$ cat src/rtl/rr_mux_stage_pkg.sv
// Shared constants and types for the registered round-robin / fixed-priority selector.
// Imported by the interface, the arbiter and the stage.
package rr_mux_stage_pkg;

  localparam int RR_ARB       = 1;
  localparam int FIXED_ARB    = 0;
  localparam int DEF_LENGTH   = 32;
  localparam int DEF_CHANNELS = 4;

  typedef enum logic {
    ST_EMPTY = 1'b0,
    ST_FULL  = 1'b1
  } out_state_e;

  // A single channel still needs a 1-bit select field.
  function automatic int sel_width(input int ch);
    return (ch > 1) ? $clog2(ch) : 1;
  endfunction

endpackage

$ cat src/rtl/rr_mux_stage_if.sv
// Bundle of the per-channel request side and the registered output side of rr_mux_stage.
// The slave modport is the stage itself; master is whoever drives requests and consumes output.
interface rr_mux_stage_if
  import rr_mux_stage_pkg::*;
#(
  parameter int LENGTH   = DEF_LENGTH,
  parameter int CHANNELS = DEF_CHANNELS
);
  localparam int SEL_W = sel_width(CHANNELS);

  logic [CHANNELS*LENGTH-1:0] in_data;
  logic [CHANNELS-1:0]        in_valid;
  logic [CHANNELS-1:0]        in_ready;
  logic                       flush;
  logic [LENGTH-1:0]          out_data;
  logic [SEL_W-1:0]           out_sel;
  logic                       out_valid;
  logic                       out_ready;

  modport slave (
    input  in_data, in_valid, flush, out_ready,
    output in_ready, out_data, out_sel, out_valid
  );

  modport master (
    output in_data, in_valid, flush, out_ready,
    input  in_ready, out_data, out_sel, out_valid
  );

endinterface

$ cat src/rtl/rr_mux_stage_arbiter.sv
// Combinational grant logic: scan from ptr (round-robin) or from 0 (fixed priority).
// A pointer outside 0..CHANNELS-1 is treated as 0.
module rr_arbiter
  import rr_mux_stage_pkg::*;
#(
  parameter  int CHANNELS = DEF_CHANNELS,
  parameter  int RR_MODE  = RR_ARB,
  localparam int SEL_W    = sel_width(CHANNELS)
) (
  input  logic [CHANNELS-1:0] req,
  input  logic [SEL_W-1:0]    ptr,
  output logic [CHANNELS-1:0] grant,
  output logic [SEL_W-1:0]    grant_idx,
  output logic                any_grant
);

  always_comb begin
    int start;
    int idx;
    grant     = '0;
    grant_idx = '0;
    any_grant = 1'b0;
    start     = 0;
    idx       = 0;
    if ((RR_MODE == RR_ARB) && (int'(ptr) < CHANNELS)) begin
      start = int'(ptr);
    end
    for (int k = 0; k < CHANNELS; k++) begin
      idx = start + k;
      if (idx >= CHANNELS) begin
        idx = idx - CHANNELS;
      end
      if (!any_grant && req[idx]) begin
        any_grant  = 1'b1;
        grant[idx] = 1'b1;
        grant_idx  = SEL_W'(idx);
      end
    end
  end

endmodule

$ cat src/rtl/rr_mux_stage.sv
// N-channel valid/ready selector with a one-entry output register, stall and flush.
// Owns the round-robin pointer; grant selection lives in rr_arbiter.
module rr_mux_stage
  import rr_mux_stage_pkg::*;
#(
  parameter  int LENGTH   = DEF_LENGTH,
  parameter  int CHANNELS = DEF_CHANNELS,
  parameter  int RR_MODE  = RR_ARB,
  localparam int SEL_W    = sel_width(CHANNELS)
) (
  input  logic           clk,
  input  logic           rst,
  rr_mux_stage_if.slave  bus
);

  out_state_e          state, state_nxt;
  logic [SEL_W-1:0]    rr_ptr;
  logic [CHANNELS-1:0] grant;
  logic [SEL_W-1:0]    grant_idx;
  logic                any_grant;
  logic                load_en;
  logic                accept;
  logic [LENGTH-1:0]   data_q;
  logic [SEL_W-1:0]    sel_q;

  rr_arbiter #(
    .CHANNELS (CHANNELS),
    .RR_MODE  (RR_MODE)
  ) u_arb (
    .req       (bus.in_valid),
    .ptr       (rr_ptr),
    .grant     (grant),
    .grant_idx (grant_idx),
    .any_grant (any_grant)
  );

  // Loading is allowed when empty or when the held word leaves this cycle.
  assign load_en      = !bus.flush && ((state == ST_EMPTY) || bus.out_ready);
  assign accept       = load_en && any_grant;
  assign bus.in_ready = rst ? '0 : (grant & {CHANNELS{load_en}});

  always_ff @(posedge clk or posedge rst) begin
    if (rst) begin
      state <= ST_EMPTY;
    end else begin
      state <= state_nxt;
    end
  end

  always_comb begin
    state_nxt = state;
    case (state)
      ST_EMPTY: begin
        if (accept) begin
          state_nxt = ST_FULL;
        end
      end
      ST_FULL: begin
        if (bus.flush) begin
          state_nxt = ST_EMPTY;
        end else if (bus.out_ready && !any_grant) begin
          state_nxt = ST_EMPTY;
        end
      end
      default: state_nxt = ST_EMPTY;
    endcase
  end

  always_comb begin
    bus.out_valid = (state == ST_FULL);
    bus.out_data  = data_q;
    bus.out_sel   = sel_q;
  end

  always_ff @(posedge clk or posedge rst) begin
    if (rst) begin
      data_q <= '0;
      sel_q  <= '0;
      rr_ptr <= '0;
    end else if (accept) begin
      data_q <= bus.in_data[int'(grant_idx)*LENGTH +: LENGTH];
      sel_q  <= grant_idx;
      if (RR_MODE == RR_ARB) begin
        rr_ptr <= (int'(grant_idx) == CHANNELS-1) ? '0 : grant_idx + 1'b1;
      end
    end
  end

endmodule

$ cat src/flat_wrapper.sv
// flat-port wrapper written by rule: the top's interface ports become plain ports
module rr_mux_stage_flat import rr_mux_stage_pkg::*;
#(
  parameter  int LENGTH   = DEF_LENGTH,
  parameter  int CHANNELS = DEF_CHANNELS,
  parameter  int RR_MODE  = RR_ARB,
  localparam int SEL_W    = sel_width(CHANNELS)
)
  (clk, rst, bus_in_data, bus_in_valid, bus_flush, bus_out_ready, bus_in_ready, bus_out_data, bus_out_sel, bus_out_valid);
  rr_mux_stage_if #(.LENGTH(LENGTH), .CHANNELS(CHANNELS)) bus_i ();
  input  logic clk;
  input  logic rst;
  input wire logic [$bits(bus_i.in_data)-1:0] bus_in_data;
  input wire logic [$bits(bus_i.in_valid)-1:0] bus_in_valid;
  input wire logic [$bits(bus_i.flush)-1:0] bus_flush;
  input wire logic [$bits(bus_i.out_ready)-1:0] bus_out_ready;
  output wire logic [$bits(bus_i.in_ready)-1:0] bus_in_ready;
  output wire logic [$bits(bus_i.out_data)-1:0] bus_out_data;
  output wire logic [$bits(bus_i.out_sel)-1:0] bus_out_sel;
  output wire logic [$bits(bus_i.out_valid)-1:0] bus_out_valid;
  assign bus_i.in_data = bus_in_data;
  assign bus_i.in_valid = bus_in_valid;
  assign bus_i.flush = bus_flush;
  assign bus_i.out_ready = bus_out_ready;
  assign bus_in_ready = bus_i.in_ready;
  assign bus_out_data = bus_i.out_data;
  assign bus_out_sel = bus_i.out_sel;
  assign bus_out_valid = bus_i.out_valid;
  rr_mux_stage #(.LENGTH(LENGTH), .CHANNELS(CHANNELS), .RR_MODE(RR_MODE)) u_core (.clk(clk), .rst(rst), .bus(bus_i));
endmodule
$ cat config.mk
export PLATFORM = asap7
export DESIGN_NAME = rr_mux_stage_flat
export DESIGN_NICKNAME = d
export VERILOG_FILES = /design/src/rtl/rr_mux_stage_pkg.sv /design/src/rtl/rr_mux_stage_if.sv /design/src/rtl/rr_mux_stage_arbiter.sv /design/src/rtl/rr_mux_stage.sv /design/src/flat_wrapper.sv
export SDC_FILE = /design/constraint.sdc
export NUM_CORES = 1
export LEC_CHECK = 0
export BUFFER_PORTS_ARGS = -buffer_cell BUFx2_ASAP7_75t_R
export CAP_MARGIN = 40
export CORE_AREA = 2 2 13.2 11.2
export CORNER = TC
export DETAILED_ROUTE_END_ITERATION = 12
export DIE_AREA = 0 0 15.2 13.2
export PLACE_DENSITY = 0.77
export REMOVE_ABC_BUFFERS = 1
export SETUP_SLACK_MARGIN = 10.0
export SKIP_LAST_GASP = 1
export SYNTH_ARGS = -nofsm -noshare
export SYNTH_HDL_FRONTEND = slang
export SYNTH_SLANG_ARGS = --single-unit
$ cat constraint.sdc
# times in ps, capacitances in fF
create_clock -name clk -period 350 [get_ports clk]
set_input_delay 35 -clock clk [delete_from_list [all_inputs] [get_ports clk]]
set_output_delay 35 -clock clk [all_outputs]
set_load 1 [all_outputs]
# == After elaboration in Yosys (flattened, before gate mapping) ==
# Index checks and enable logic that the tools add are counted.
# classes
bitwise,5
reduce_logical,16
n_addsub,8
magnitude_cmp,12
eq_ne,1
shifts,1
muxes,42
# ops
cell,count
greater-or-equal comparator 32 x 1 -> 1 bit (second input constant),4
less-than comparator 32 x 4 -> 1 bit (second input constant),4
two-way mux 32 bit,4
indexed part select 128 x 8 -> 32 bit,1
two-way mux 4 bit,5
two-way mux 1 bit,19
OR 4 bit,3
subtractor 3 x 3 -> 4 bit (second input constant),3
logical AND 1 bit,10
two-way mux 2 bit,5
greater-or-equal comparator 3 bit (second input constant),3
binary-select mux 1 bit (select 2 bit),4
demux 1 bit (select 2 bit),4
adder 2 x 2 -> 3 bit (second input constant),2
logical NOT 1 bit,5
bitwise AND 4 bit,1
subtractor 2 x 3 -> 4 bit (second input constant),1
adder 2 x 1 -> 3 bit (second input constant),1
greater-or-equal comparator 2 x 3 -> 1 bit (second input constant),1
adder 2 x 1 -> 2 bit (second input constant),1
equality test 2 x 1 -> 1 bit (second input constant),1
one-hot mux 1 bit (2 select lines),1
logical OR 1 bit,1
NOT 1 bit,1
# totals
ff_bits,37
output_inout_bits,39
word_cells,89
in_bits,136

# == Longest topological paths before layout ==
# Gate-level depths: netlist of the first run.
# logic_depth
word_depth,20
mapped_depth,9
depth_no_buf,6

# == Cells and area by module ==
# From an unflattened synthesis of the first run, not the netlist that was laid out.
# unflattened
cells_unflattened,353
area_unflattened_um2,59.676
# modules_own_cells
mod,seq_area_each_um2,area_each_um2,cells_each,n_inst
rr_mux_stage,14.026,56.439,324,1
rr_arbiter,0.000,3.237,29,1

# == Least setup slack after synthesis of the first run ==
# No wires, ideal clock.
# synth_timing
kind,register to register
startpoint,register u_core.rr_ptr[1]
endpoint,register u_core.data_q[10] (netlist: u_core.bus.out_data[10])
setup_slack_ps,66.1
n_path_buf,3
required_ps,341.3
arrival_ps,275.2
synth_period_minus_slack_ps,283.9
setup_ps,8.7
path_stages_with_launch,10
path_cell_list,DFFASRHQNx1 BUFx6f AND2x4 AO21x1 AO221x1 BUFx6f BUFx12f AND2x4 OA21x2 AO221x1
# synth_via
elab_chain_len,16
word_cells_on_any_way,43
classes_between,add/sub: 7; order compare: 4; shift: 1; mux: 24; reduce/logical: 7
# synth_rtl
element,line_no,source
start: declaration,rr_mux_stage.sv:17,logic [SEL_W-1:0] rr_ptr;
start signal: assignment,rr_mux_stage.sv:84,rr_ptr <= (int'(grant_idx) == CHANNELS-1) ? '0 : grant_idx + 1'b1;
branches (longest 16 deep; another with subtractor 3 x 3 -> 4 bit),n/a,
end signal: assignment,rr_mux_stage.sv:81,data_q <= bus.in_data[int'(grant_idx)*LENGTH +: LENGTH];
end: declaration,rr_mux_stage.sv:23,logic [LENGTH-1:0] data_q;
# Parallel ways; which one is timed is not known. The select of a mux whose other input is x is not followed.
# A chain may end at the register's enable or synchronous reset.

# == Worst setup path in the final report of the first run ==
# layout_timing
startpoint,register u_core.rr_ptr[1]
endpoint,register u_core.data_q[17] (netlist: u_core.bus.out_data[17])
# Same word-level chain as after synthesis.

==> results of run 1 <==
==> registers in the layout (all words and copies together), names as in the netlist <==
register and count:
u_core.bus.out_valid 1, u_core.rr_ptr 2, u_core.bus.out_sel 2, u_core.bus.out_data 32
==> worst max-delay path: stages, from the launching register on <==
cell and delay, ps:
DFFASRHQNx1 76, AND2x4 31, AO21x1 25, AO221x2 38
BUFx6f 27, AND2x4 42, OA21x2 23, AO221x1 30
==> report_power, final <==
| part | switching (W) | total, W | internal, W |
|---|---|---|---|
| Clock | 0.0000407 | 0.0000932 | 0.0000524 |
| Combinational | 0.000137 | 0.000304 | 0.000167 |
| Sequential | 0.0000137 | 0.000174 | 0.000160 |
==> cells in the mapped netlist (all sizes together) (2+ instances only) <==
| cell | instances |
|---|---|
| AND3 | 4 |
| BUF | 26 |
| AND2 | 98 |
| AO22 | 2 |
| OAI21 | 5 |
| AO221 | 33 |
| DFFASRHQN | 37 |
| OA211 | 3 |
| AO21 | 39 |
| AOI21 | 2 |
| NOR2 | 4 |
| NAND2 | 2 |
| OR3 | 2 |
| OA21 | 35 |
| INV | 43 |
==> logic make-up (layout without fill, tap and decap cells) <==
family | Yosys count | count (layout) | synth area share, %
AOI/OAI and AO/OA | 122 | 122 | 31.16
and+or+nand+nor | 112 | 112 | 26.19
buffers and inverters | 69 | 234 | 10.70
DFF | 37 | 37 | 31.85
other | 1 | 37 | 0.09934
==> metal layers <==
layer  share of wire (%)  vias up
M3                    40      309
M6                     0        0
M2                    33     1936
M5                   9.0        2
M1                     -     1522
M7                     0        -
M4                    18       97
==> layout make-up <==
class | instances | area [um^2]
fillers | 557 | 39.80
repair buffers | 183 | 13.59
multi-input cells | 234 | 25.27
clock buffers | 8 | 0.9914
tie cells | 37 | 1.618
inverters | 43 | 1.895
well taps | 66 | 1.925
flip-flops and latches | 37 | 14.03
==> placed cells by master (no fill, tap or decap), types with 3 or more instances in the layout <==
cell type	Yosys	final
BUFx2	11	175
AND2x2	69	69
INVx1	42	42
AO21x1	39	39
DFFASRHQNx1	37	37
TIEHIx1	1	37
OA21x2	35	35
AO221x1	33	32
AND2x4	29	29
BUFx3	9	7
OAI21x1	5	5
BUFx4	0	5
NOR2x1	4	4
AND3x1	4	4
OA211x2	3	3
==> how the worst max path moves through the flow <==
stage | from | endpoint | slack [ps]
floorplan | u_core.rr_ptr[1] | u_core.bus.out_data[12] | -150
finish | u_core.rr_ptr[1] | u_core.bus.out_data[17] | 16
global placement | u_core.rr_ptr[1] | u_core.bus.out_data[31] | 42
detailed placement | u_core.rr_ptr[1] | u_core.bus.out_data[29] | 40
global route | u_core.rr_ptr[1] | u_core.bus.out_data[5] | 14
CTS | u_core.rr_ptr[1] | u_core.bus.out_data[31] | 37
==> stage by stage <==
step                      worst slack (ps)  cells  instance area, um^2  utilization, %  total power, W
after floorplan                     -150.1    351                42.79               -       0.0003925
after global placement               41.77    600                58.32           58.84       0.0004802
after detailed placement             39.91    600                58.32           58.84       0.0004844
after CTS                            36.75    608                59.31           59.84       0.0005766
after global routing                 13.77    608                59.31           59.84       0.0005971
final                                16.44    608                59.31           59.84       0.0005715
==> impl_results.md, run 1 <==
- Status: completed
- Worst r2r src: u_core.rr_ptr[1]
- Vias: 3866
- Row count: 33
- R2R setup slack: 16 ps
- CP max FO: 48
- Static Leakage: between 40 and 50 nW
- Starting density of the core: 44.43%
- Die Area: 200.6 um^2
- Die X: 15.20 um
- Core Box Area: 99.11 um^2
- Final Max Slew Viols: 0
- Clock Path Buffers: 2
- Htree depth: 2
- Die span in y: 13.20 um
- Clock slew at reported path FFs: 21 ps
- Max Cap Viol: 0
- Crit path kind: reg -> reg
- M4 WL post-DR: approximately 230 um
- M3 GRT Util: 12.99%
- Power density cells: roughly 9600 nW/um^2
- Crit path capture type: flip-flop
- Hold Path Depth: 3
- TritonCTS clock tree: built
- CP required: around 400 ps
- Wirelength per Cell: 2.148 um
- Area share of the largest cell type after synthesis: 31.85%
- Min Tclk post-route: 333.6 ps
- Area delta synth->final: 34.70%
- Synth area leaders: DFFASRHQNx1 32%, AND2x2 14%, AO221x1 11%
- Most crowded layer after global routing: M2
- GRT overflow: 0
- Achievable frequency: about 3 GHz
- FF-to-FF End: u_core.bus.out_data[17]
- Post-CTS setup buffer count: 0
- Vias in the first global route: around 3.8k
- DR pass1 iterations: 4
- Mapped Cells: 341
- Ys flop type: DFFASRHQNx1
- Num CTS Buffers: 5
- Unrepaired setup endpoints after global routing: no
- Number of library cell types mapped by synthesis: 27
- Hold buffers post-CTS: 0
- 1st-iter DRT viols: 72
- Post-route ant nets: 0
- GP Congestion: 0.5408
- Clk root buf: BUFx4
- CP arrival: between 300 and 400 ps
- Number of diodes: 0
- CTS resizes: 0
- Final setup TNS: 0 ps
- Tightest Hold Check Type: in -> reg
- # DRC: 0
- M3 wire len: between 500 and 600 um
- Gr usage total: 7.714%
- GR Util M4: 6.710%
- CTS sink cnt: 37
- Via/cell ratio: ~6.4
- Hold WS: ~6.6 ps
- GR Util M2: 14.70%
- Routed WL: 1306 um
- Worst Hold End: u_core.bus.out_valid
- Share of layout cells above drive strength 1: 61.07%
- Largest net degree at the start of global routing: 49
- #FFs+latches synth: 37
- Ys async rst share: 100.0%
- Max-slew headroom: 59.76%
- Ys Warns: 1
- Syn_area_per_cell: 0.1291 um^2
- First-pass GRT wire length: 1986 um
- Sequential area share after synthesis: about a third
- R2R cell count: 7
- HP Start: bus_flush
- Wl on M2: 429 um
- Yosys top cell by area: DFFASRHQNx1
- HPWL after DPL: 1069 um
- VDD IR max: 4.666 mV
- Ports: around 180
- Port Buffers: between 150 and 200
- Critical path launch point type: flip-flop
- Netlist Area Pre-Place: around 44 um^2
- Final Setup Violations: 0
- Final Hold Viols: 0
- Measured slew at the worst slew-check pin: 128.8 ps
- Final Cycle Share: approximately 95%
- Layout Nets: 677
- Worst Clk Skew: roughly 2.8 ps
- Worst-Skew Late Latency: 55 ps
Power figures use the tool's default switching activity.
==> run 2, diff against run 1 <==
--- a/config.mk
+++ b/config.mk
@@ -7,11 +7,13 @@
 export LEC_CHECK = 0
 export BUFFER_PORTS_ARGS = -buffer_cell BUFx2_ASAP7_75t_R
 export CAP_MARGIN = 40
-export CORE_AREA = 2 2 13.2 11.2
+export CELL_PAD_IN_SITES_DETAIL_PLACEMENT = 1
+export CELL_PAD_IN_SITES_GLOBAL_PLACEMENT = 1
+export CORE_AREA = 2 2 14.7 12.4
 export CORNER = TC
 export DETAILED_ROUTE_END_ITERATION = 12
-export DIE_AREA = 0 0 15.2 13.2
-export PLACE_DENSITY = 0.77
+export DIE_AREA = 0 0 16.7 14.4
+export PLACE_DENSITY_LB_ADDON = 0.1
 export REMOVE_ABC_BUFFERS = 1
 export SETUP_SLACK_MARGIN = 10.0
 export SKIP_LAST_GASP = 1
==> run 2 against run 1 <==
Sequential share of layout area is 0.17 points lower. Power is 1.3% lower. Fmax is 1.2% higher. Design area is 0.74% higher. Via count is 2.9% higher. Sequential power hardly changed. Worst hold slack worse by 0.52 ps. Critical path type unchanged.
==> impl_results.md, run 2 (same netlist as run 1, synthesis figures left out) <==
- GP Congestion: 0.5718 (+5.7%)
- Final Cycle Share: 94.18% (-1.1 points)
- Clock network power share: 14.0% (-2.3 points)
- CP max FO: 48 (unchanged)
- 1st-iter DRT viols: 76 (+5.6%)
- Crit path kind: reg -> reg
- Status: completed
- Via/cell ratio: 6.416 (+0.91%)
- CP arrival: 380 ps (-5 ps)
- HPWL after DPL: 1156 um (+8.2%)
- Final Hold Viols: 0 (unchanged)
- Static Leakage: 46.17 nW (+0.56%)
- Min Tclk post-route: 329.6 ps (-3.939 ps)
- Commonest non-fill, non-tap cell in the layout: BUFx2
- Vias: 3978 (+2.9%)
- Crit-path cells: AND2x4, AO21x1, AO221x2, BUFx6f, AND2x4, OA21x2, AO221x1
- Switching Share: 34.63% (+1.1 points)
- FF-to-FF End: u_core.bus.out_data[12]
- Net Switching: 0.0001952 W (+2.0%)
- Max Cap Viol: 0 (unchanged)
- R2R setup slack: 20 ps (+4 ps)
- Die Area: 240.5 um^2 (+20%)
- Achievable frequency: 3.034 GHz (+1.2%)
- Worst Clk Skew: 3.273 ps (+0.4956 ps)
- Htree depth: 2 (unchanged)
- Wirelength per Cell: 2.355 um (+9.6%)
- Unrepaired setup endpoints after global routing: no
- Number of diodes: 0 (unchanged)
- Port Buffers: 174 (unchanged)
- Layout Nets: 682 (+0.74%)
- Most frequent cells in the layout: 175 x BUFx2, 69 x AND2x2, 42 x INVx1
- Post-route ant nets: 0 (unchanged)
- Measured slew at the worst slew-check pin: 117.1 ps (-11.65 ps)
- VDD IR max: 2.078 mV (-55%)
- Combinational group share of total power: 55.2% (+1.9 points)
- Hold WS: 6.059 ps (-0.5237 ps)
- Clock Path Buffers: 2 (unchanged)
- Cells after DPL: 611 (+1.8%)
- # DRC: 0 (unchanged)
- Slowest-stage cell, CP: DFFASRHQNx1
- Gr usage total: 7.063% (-0.65 points)
- Share of layout cells above drive strength 1: 61.36% (+0.29 points)
- CP Launch Point: u_core.rr_ptr[1]
- GRT overflow: 0 (unchanged)
- First-pass GRT wire length: 2173 um (+9.4%)
- CTS sink cnt: 37 (unchanged)
- Final setup TNS: 0 ps (unchanged)
- Power density cells: 9436 nW/um^2 (-2.1%)
- R2R cell count: 7 (unchanged)
- DR pass1 iterations: 2 (-2)
- CP Capture Point: u_core.bus.out_data[12]
- Critical path launch point type: flip-flop
- Die span in y: 14.40 um (+9.1%)
- Tot Pwr: 0.0005638 W (-1.3%)
- Final core utilization: 47.33% (-13 points)
- CP required: 400 ps (about the same)
- Core Box Area: 126.2 um^2 (+27%)
- Clock slew at reported path FFs: 23 ps (about the same)
- Most Frequent Cell on Critical Path: AND2x4
- Worst r2r src: u_core.rr_ptr[1]
- Largest net degree at the start of global routing: 49 (unchanged)
- Routed WL: 1460 um (+12%)
- Crit-path max cell delay: 84 ps (+8 ps)
- Starting density of the core: 34.88% (-9.5 points)
- Max-slew headroom: 63.40% (+3.6 points)
- Clk root buf: BUFx4
- Row count: 37 (+12%)
- Ports: 175 (unchanged)
- Area delta synth->final: 35.69%
- Fin cells: 620 (+2.0%)
- P_int: 0.0003685 W (-3.0%)
- Die X: 16.70 um (+9.9%)
- Largest register FFs: 32 (unchanged)
- Vias in the first global route: 3953 (+4.0%)
- Hold buffers post-CTS: 0 (unchanged)
- Final Max Slew Viols: 0 (unchanged)
- Num CTS Buffers: 5 (unchanged)
- Crit path capture type: flip-flop
- TritonCTS clock tree: built
- Final Setup Violations: 0 (unchanged)
- Tightest Hold Check Type: in -> reg
- Worst-Skew Late Latency: 55 ps (about the same)
- Fraction of power consumed by sequential logic: 30.8% (+0.4 points)
[run 2: final cells by class]
cell class / instances / area, um^2
clock buffers: 7 / 0.7582
fillers: 940 / 66.48
inverters: 43 / 1.895
multi-input cells: 234 / 25.27
flip-flops and latches: 37 / 14.03
well taps: 74 / 2.158
tie cells: 37 / 1.618
repair buffers: 188 / 14.03
[run 2: worst min-delay path by stage]
stage	endpoint	slack, ps	from	depth (start not counted)
floorplan	u_core.bus.out_valid	46	bus_flush	2
global placement	u_core.bus.out_sel[0]	57	u_core.bus.out_sel[0]	1
detailed placement	u_core.bus.out_sel[0]	57	u_core.bus.out_sel[0]	1
CTS	u_core.bus.out_valid	5	bus_flush	3
global route	u_core.bus.out_valid	5	bus_flush	3
finish	u_core.bus.out_valid	6	bus_flush	3
[run 2: metal layers]
metal  vias to the layer above  wire, um  global-route usage (%)
M1                        1531         -                       -
M3                         264       582                   12.08
M4                          86       204                   5.153
M5                           0       120                   3.693
M6                           0         0                       0
M7                           -         0                       0
M2                        2097       553                   14.22
[run 2: timing repair]
action,CTS,global route
endpoints found under the hold margin,0,0
gates resized for setup,0,0
endpoints found under the setup margin,0,21
setup buffers,0,2
[run 2: power groups by stage]
stage               Sequential (W)  Combinational (W)   Clock, W
finish                    0.000173           0.000311  0.0000792
global route              0.000175           0.000331  0.0000830
CTS                       0.000174           0.000313  0.0000798
detailed placement        0.000177           0.000313          0
global placement          0.000177           0.000309          0
floorplan                 0.000178           0.000214          0
[run 2: worst max-delay path, delay by kind of cell (launching register included)]
kind / cells / cell delay, ps
buf+inv: 1 / 32
compound gates: 4 / 116
flops: 1 / 84
simple gates: 2 / 73
[run 2: stage by stage]
| stage | cell area (um^2) | worst slack [ps] |
|---|---|---|
| after floorplan | 42.79 | -150.1 |
| after global placement | 58.82 | 27.13 |
| after detailed placement | 58.82 | 23.63 |
| after CTS | 59.57 | 20.99 |
| after global routing | 59.75 | 14.18 |
| final | 59.75 | 20.38 |
==> run 3, diff against run 2 <==
--- a/config.mk
+++ b/config.mk
@@ -9,14 +9,16 @@
 export CAP_MARGIN = 40
 export CELL_PAD_IN_SITES_DETAIL_PLACEMENT = 1
 export CELL_PAD_IN_SITES_GLOBAL_PLACEMENT = 1
-export CORE_AREA = 2 2 14.7 12.4
+export CORE_AREA = 2 2 15.6 13.1
 export CORNER = TC
 export DETAILED_ROUTE_END_ITERATION = 12
-export DIE_AREA = 0 0 16.7 14.4
+export DIE_AREA = 0 0 17.6 15.1
 export PLACE_DENSITY_LB_ADDON = 0.1
 export REMOVE_ABC_BUFFERS = 1
 export SETUP_SLACK_MARGIN = 10.0
 export SKIP_LAST_GASP = 1
 export SYNTH_ARGS = -nofsm -noshare
 export SYNTH_HDL_FRONTEND = slang
+export SYNTH_HIERARCHICAL = 1
+export SYNTH_MINIMUM_KEEP_SIZE = 0
 export SYNTH_SLANG_ARGS = --single-unit
==> run 3 against run 2 <==
Core utilization increased by 4.0 points. Critical path type unchanged. Design area increased by 25%. Highest routed layer unchanged. Non-clock buffer count stayed put. Largest power group unchanged. Routed wire length is 15% higher. Critical path depth is 1 higher. Via count grew 6.5%.
==> impl_results.md, run 3 <==
- Status: completed
- Tot Pwr: 0.0009174 W (+63%)
- Max Cap Viol: 0 (unchanged)
- Critical path launch point type: flip-flop
- Sequential area share after synthesis: 23.50% (-8.4 points)
- Area after DPL: 73.96 um^2 (+26%)
- Final Max Slew Viols: 0 (unchanged)
- Yosys top cell by area: AO211x2
- Core Box Area: 145.8 um^2 (+15%)
- Synth area leaders: AO211x2 25%, DFFASRHQNx1 24%, AO31x2 13%
- Die Area: 265.8 um^2 (+11%)
- Max-slew headroom: 60.30% (-3.1 points)
- CP Launch Point: u_core/rr_ptr[1]
- Post-route ant nets: 0 (unchanged)
- Netlist Area Pre-Place: 59.68 um^2 (+36%)
- Hold WS: 5.192 ps (-0.8669 ps)
- Die span in y: 15.10 um (+4.9%)
- Min Tclk post-route: 333.7 ps (+4.074 ps)
- Die X: 17.60 um (+5.4%)
- Post-CTS setup buffer count: 0 (unchanged)
- FF-to-FF End: u_core/bus.out_data[20]
- Ys flop type: DFFASRHQNx1
- Final Hold Viols: 0 (unchanged)
- VDD IR max: 3.790 mV (+82%)
- CP arrival: 376 ps (-3 ps)
- Largest register FFs: 32 (unchanged)
- #FFs+latches synth: 37 (unchanged)
- Unrepaired setup endpoints after global routing: no
- CP required: 393 ps (-8 ps)
- DR pass1 iterations: 4 (+2)
- GP Congestion: 0.5416 (-5.3%)
- Clk root buf: BUFx4
- Htree depth: 2 (unchanged)
- Most frequent cell after synthesis: AND2x2
- # DRC: 0 (unchanged)
- Port Buffers: 174 (unchanged)
- Largest net degree at the start of global routing: 66 (+35%)
- Vias: 4235 (+6.5%)
- CP max FO: 65 (+35%)
- Clock Path Buffers: 2 (unchanged)
- Static Leakage: 49.05 nW (+6.2%)
- Ports: 175 (unchanged)
- Ys Warns: 34 (+33)
- Crit path capture type: flip-flop
- Most frequent cells in the layout: 174 x BUFx2, 68 x AND2x2, 64 x AO211x2
- Measured slew at the worst slew-check pin: 127.1 ps (+9.931 ps)
- Power density cells: 12260 nW/um^2 (+30%)
- Tightest Hold Check Type: in -> reg
- Syn_area_per_cell: 0.1691 um^2 (+31%)
- CTS sink cnt: 37 (unchanged)
- Num CTS Buffers: 5 (unchanged)
- R2R cell count: 8 (+1)
- Final Setup Violations: 0 (unchanged)
- Via/cell ratio: 6.744 (+5.1%)
- Worst r2r src: u_core/rr_ptr[1]
- Commonest non-fill, non-tap cell in the layout: BUFx2
- Number of diodes: 0 (unchanged)
- Worst Clk Skew: 2.966 ps (-0.3068 ps)
- Area delta synth->final: 25.41%
- Share of layout cells above drive strength 1: 75.73% (+14 points)
- Number of library cell types mapped by synthesis: 28 (+3.7%)
- Hold buffers post-CTS: 0 (unchanged)
- Final core utilization: 51.33% (+4.0 points)
- Top cells by count, synth: 68 x AND2x2, 64 x AO211x2, 41 x INVx1, 37 x DFFASRHQNx1
- CP Capture Point: u_core/bus.out_data[20]
- Gr usage total: 7.624% (+0.56 points)
- Wirelength per Cell: 2.680 um (+14%)
- Final Cycle Share: 95.34% (+1.2 points)
- Layout Nets: 683 (+0.15%)
- 1st-iter DRT viols: 55 (-28%)
- Post-route cell area: 74.84 um^2 (+25%)
- Area share of the largest cell type after synthesis: 25.02% (-6.8 points)
- Mapped Cells: 353 (+3.5%)
- Worst-Skew Late Latency: 58 ps (+3 ps)
- Ys async rst share: 100.0% (unchanged)
- Crit path kind: reg -> reg
- HPWL after DPL: 1255 um (+8.5%)
- TritonCTS clock tree: built
- R2R setup slack: 16 ps (-4 ps)
- Starting density of the core: 40.93% (+6.0 points)
- First-pass GRT wire length: 2512 um (+16%)
- Clock slew at reported path FFs: 24 ps (+2 ps)
- Vias in the first global route: 4420 (+12%)
- GRT overflow: 0 (unchanged)
- Routed WL: 1683 um (+15%)
- Final WS setup: 16.30 ps (-4.074 ps)
- Row count: 40 (+8.1%)
- Achievable frequency: 2.997 GHz (-1.2%)
- Setup WS pre-CTS: 28.50 ps (+4.872 ps)
==> run 3: cell count changes after synthesis, sizes merged, moves of 11 or more <==
cell,previous run,this run
AO221,33,2
AO211,0,64
OA31,0,32
AO21,39,6
AO31,0,32
OA21,35,6
BUF,26,37
AND2,98,68
==> run 3: layout make-up <==
class                      count  area (um^2)
inverter                      47        2.274
clock buffer                   6       0.7144
multi-input combinational    231        39.35
clock inverter                 2       0.1458
fill                         937        70.96
tap                           80        2.333
tie                           37        1.618
sequential                    37        14.03
timing repair buffer         188        14.38
==> run 3: logic make-up after synthesis <==
family / Yosys count / synth area share [%]
xor+xnor: 1 / 0.2688
flops: 37 / 23.50
other cells: 1 / 0.07330
compound gates: 156 / 54.61
simple gates: 74 / 11.07
buf+inv: 84 / 10.48
==> run 3: routing by layer <==
metal	wire length [um]	track usage, %	up-vias
M7	0	0	-
M6	0	0	0
M5	116	3.376	0
M4	225	5.158	89
M3	716	14.12	245
M2	624	15.02	2269
M1	-	-	1632
==> run 3: how the worst min path moves through the flow <==
stage                     startpoint              endpoint  slack (ps)  cells past startpoint
after floorplan            bus_flush  u_core/bus.out_valid          42                      2
after global placement     bus_flush  u_core/bus.out_valid          70                      3
after detailed placement   bus_flush  u_core/bus.out_valid          71                      3
after CTS                  bus_flush  u_core/bus.out_valid           3                      3
after global routing       bus_flush  u_core/bus.out_valid           4                      3
final                      bus_flush  u_core/bus.out_valid           5                      3
==> run 3: timing repair <==
item / in CTS / in global routing
gates resized for setup: 0 / 1
hold endpoints to repair: 0 / 0
setup endpoints to repair: 0 / 19
==> run 3: through the flow <==
step	TNS (ps)	cells
6_report	0	628
4_1_cts	0	628
3_3_place_gp	0	620
3_5_place_dp	0	620
2_1_floorplan	-7369	352
5_1_grt	0	628
==> run 3: power breakdown <==
part	total, W	leakage [nW]	switching, W	internal, W
registers	0.000205	6.45	0.0000150	0.000190
logic	0.000625	41.5	0.000297	0.000328
clock network	0.0000883	1.06	0.0000482	0.0000402
==> run 3: worst max-delay path, cell delays in order, from the launching register on <==
cell         delay [ps]
DFFASRHQNx1          63
INVx2                25
INVx8                12
AO221x1              34
AOI22x1              29
BUFx6f               39
AND2x2               35
AO211x2              24
AO31x2               21
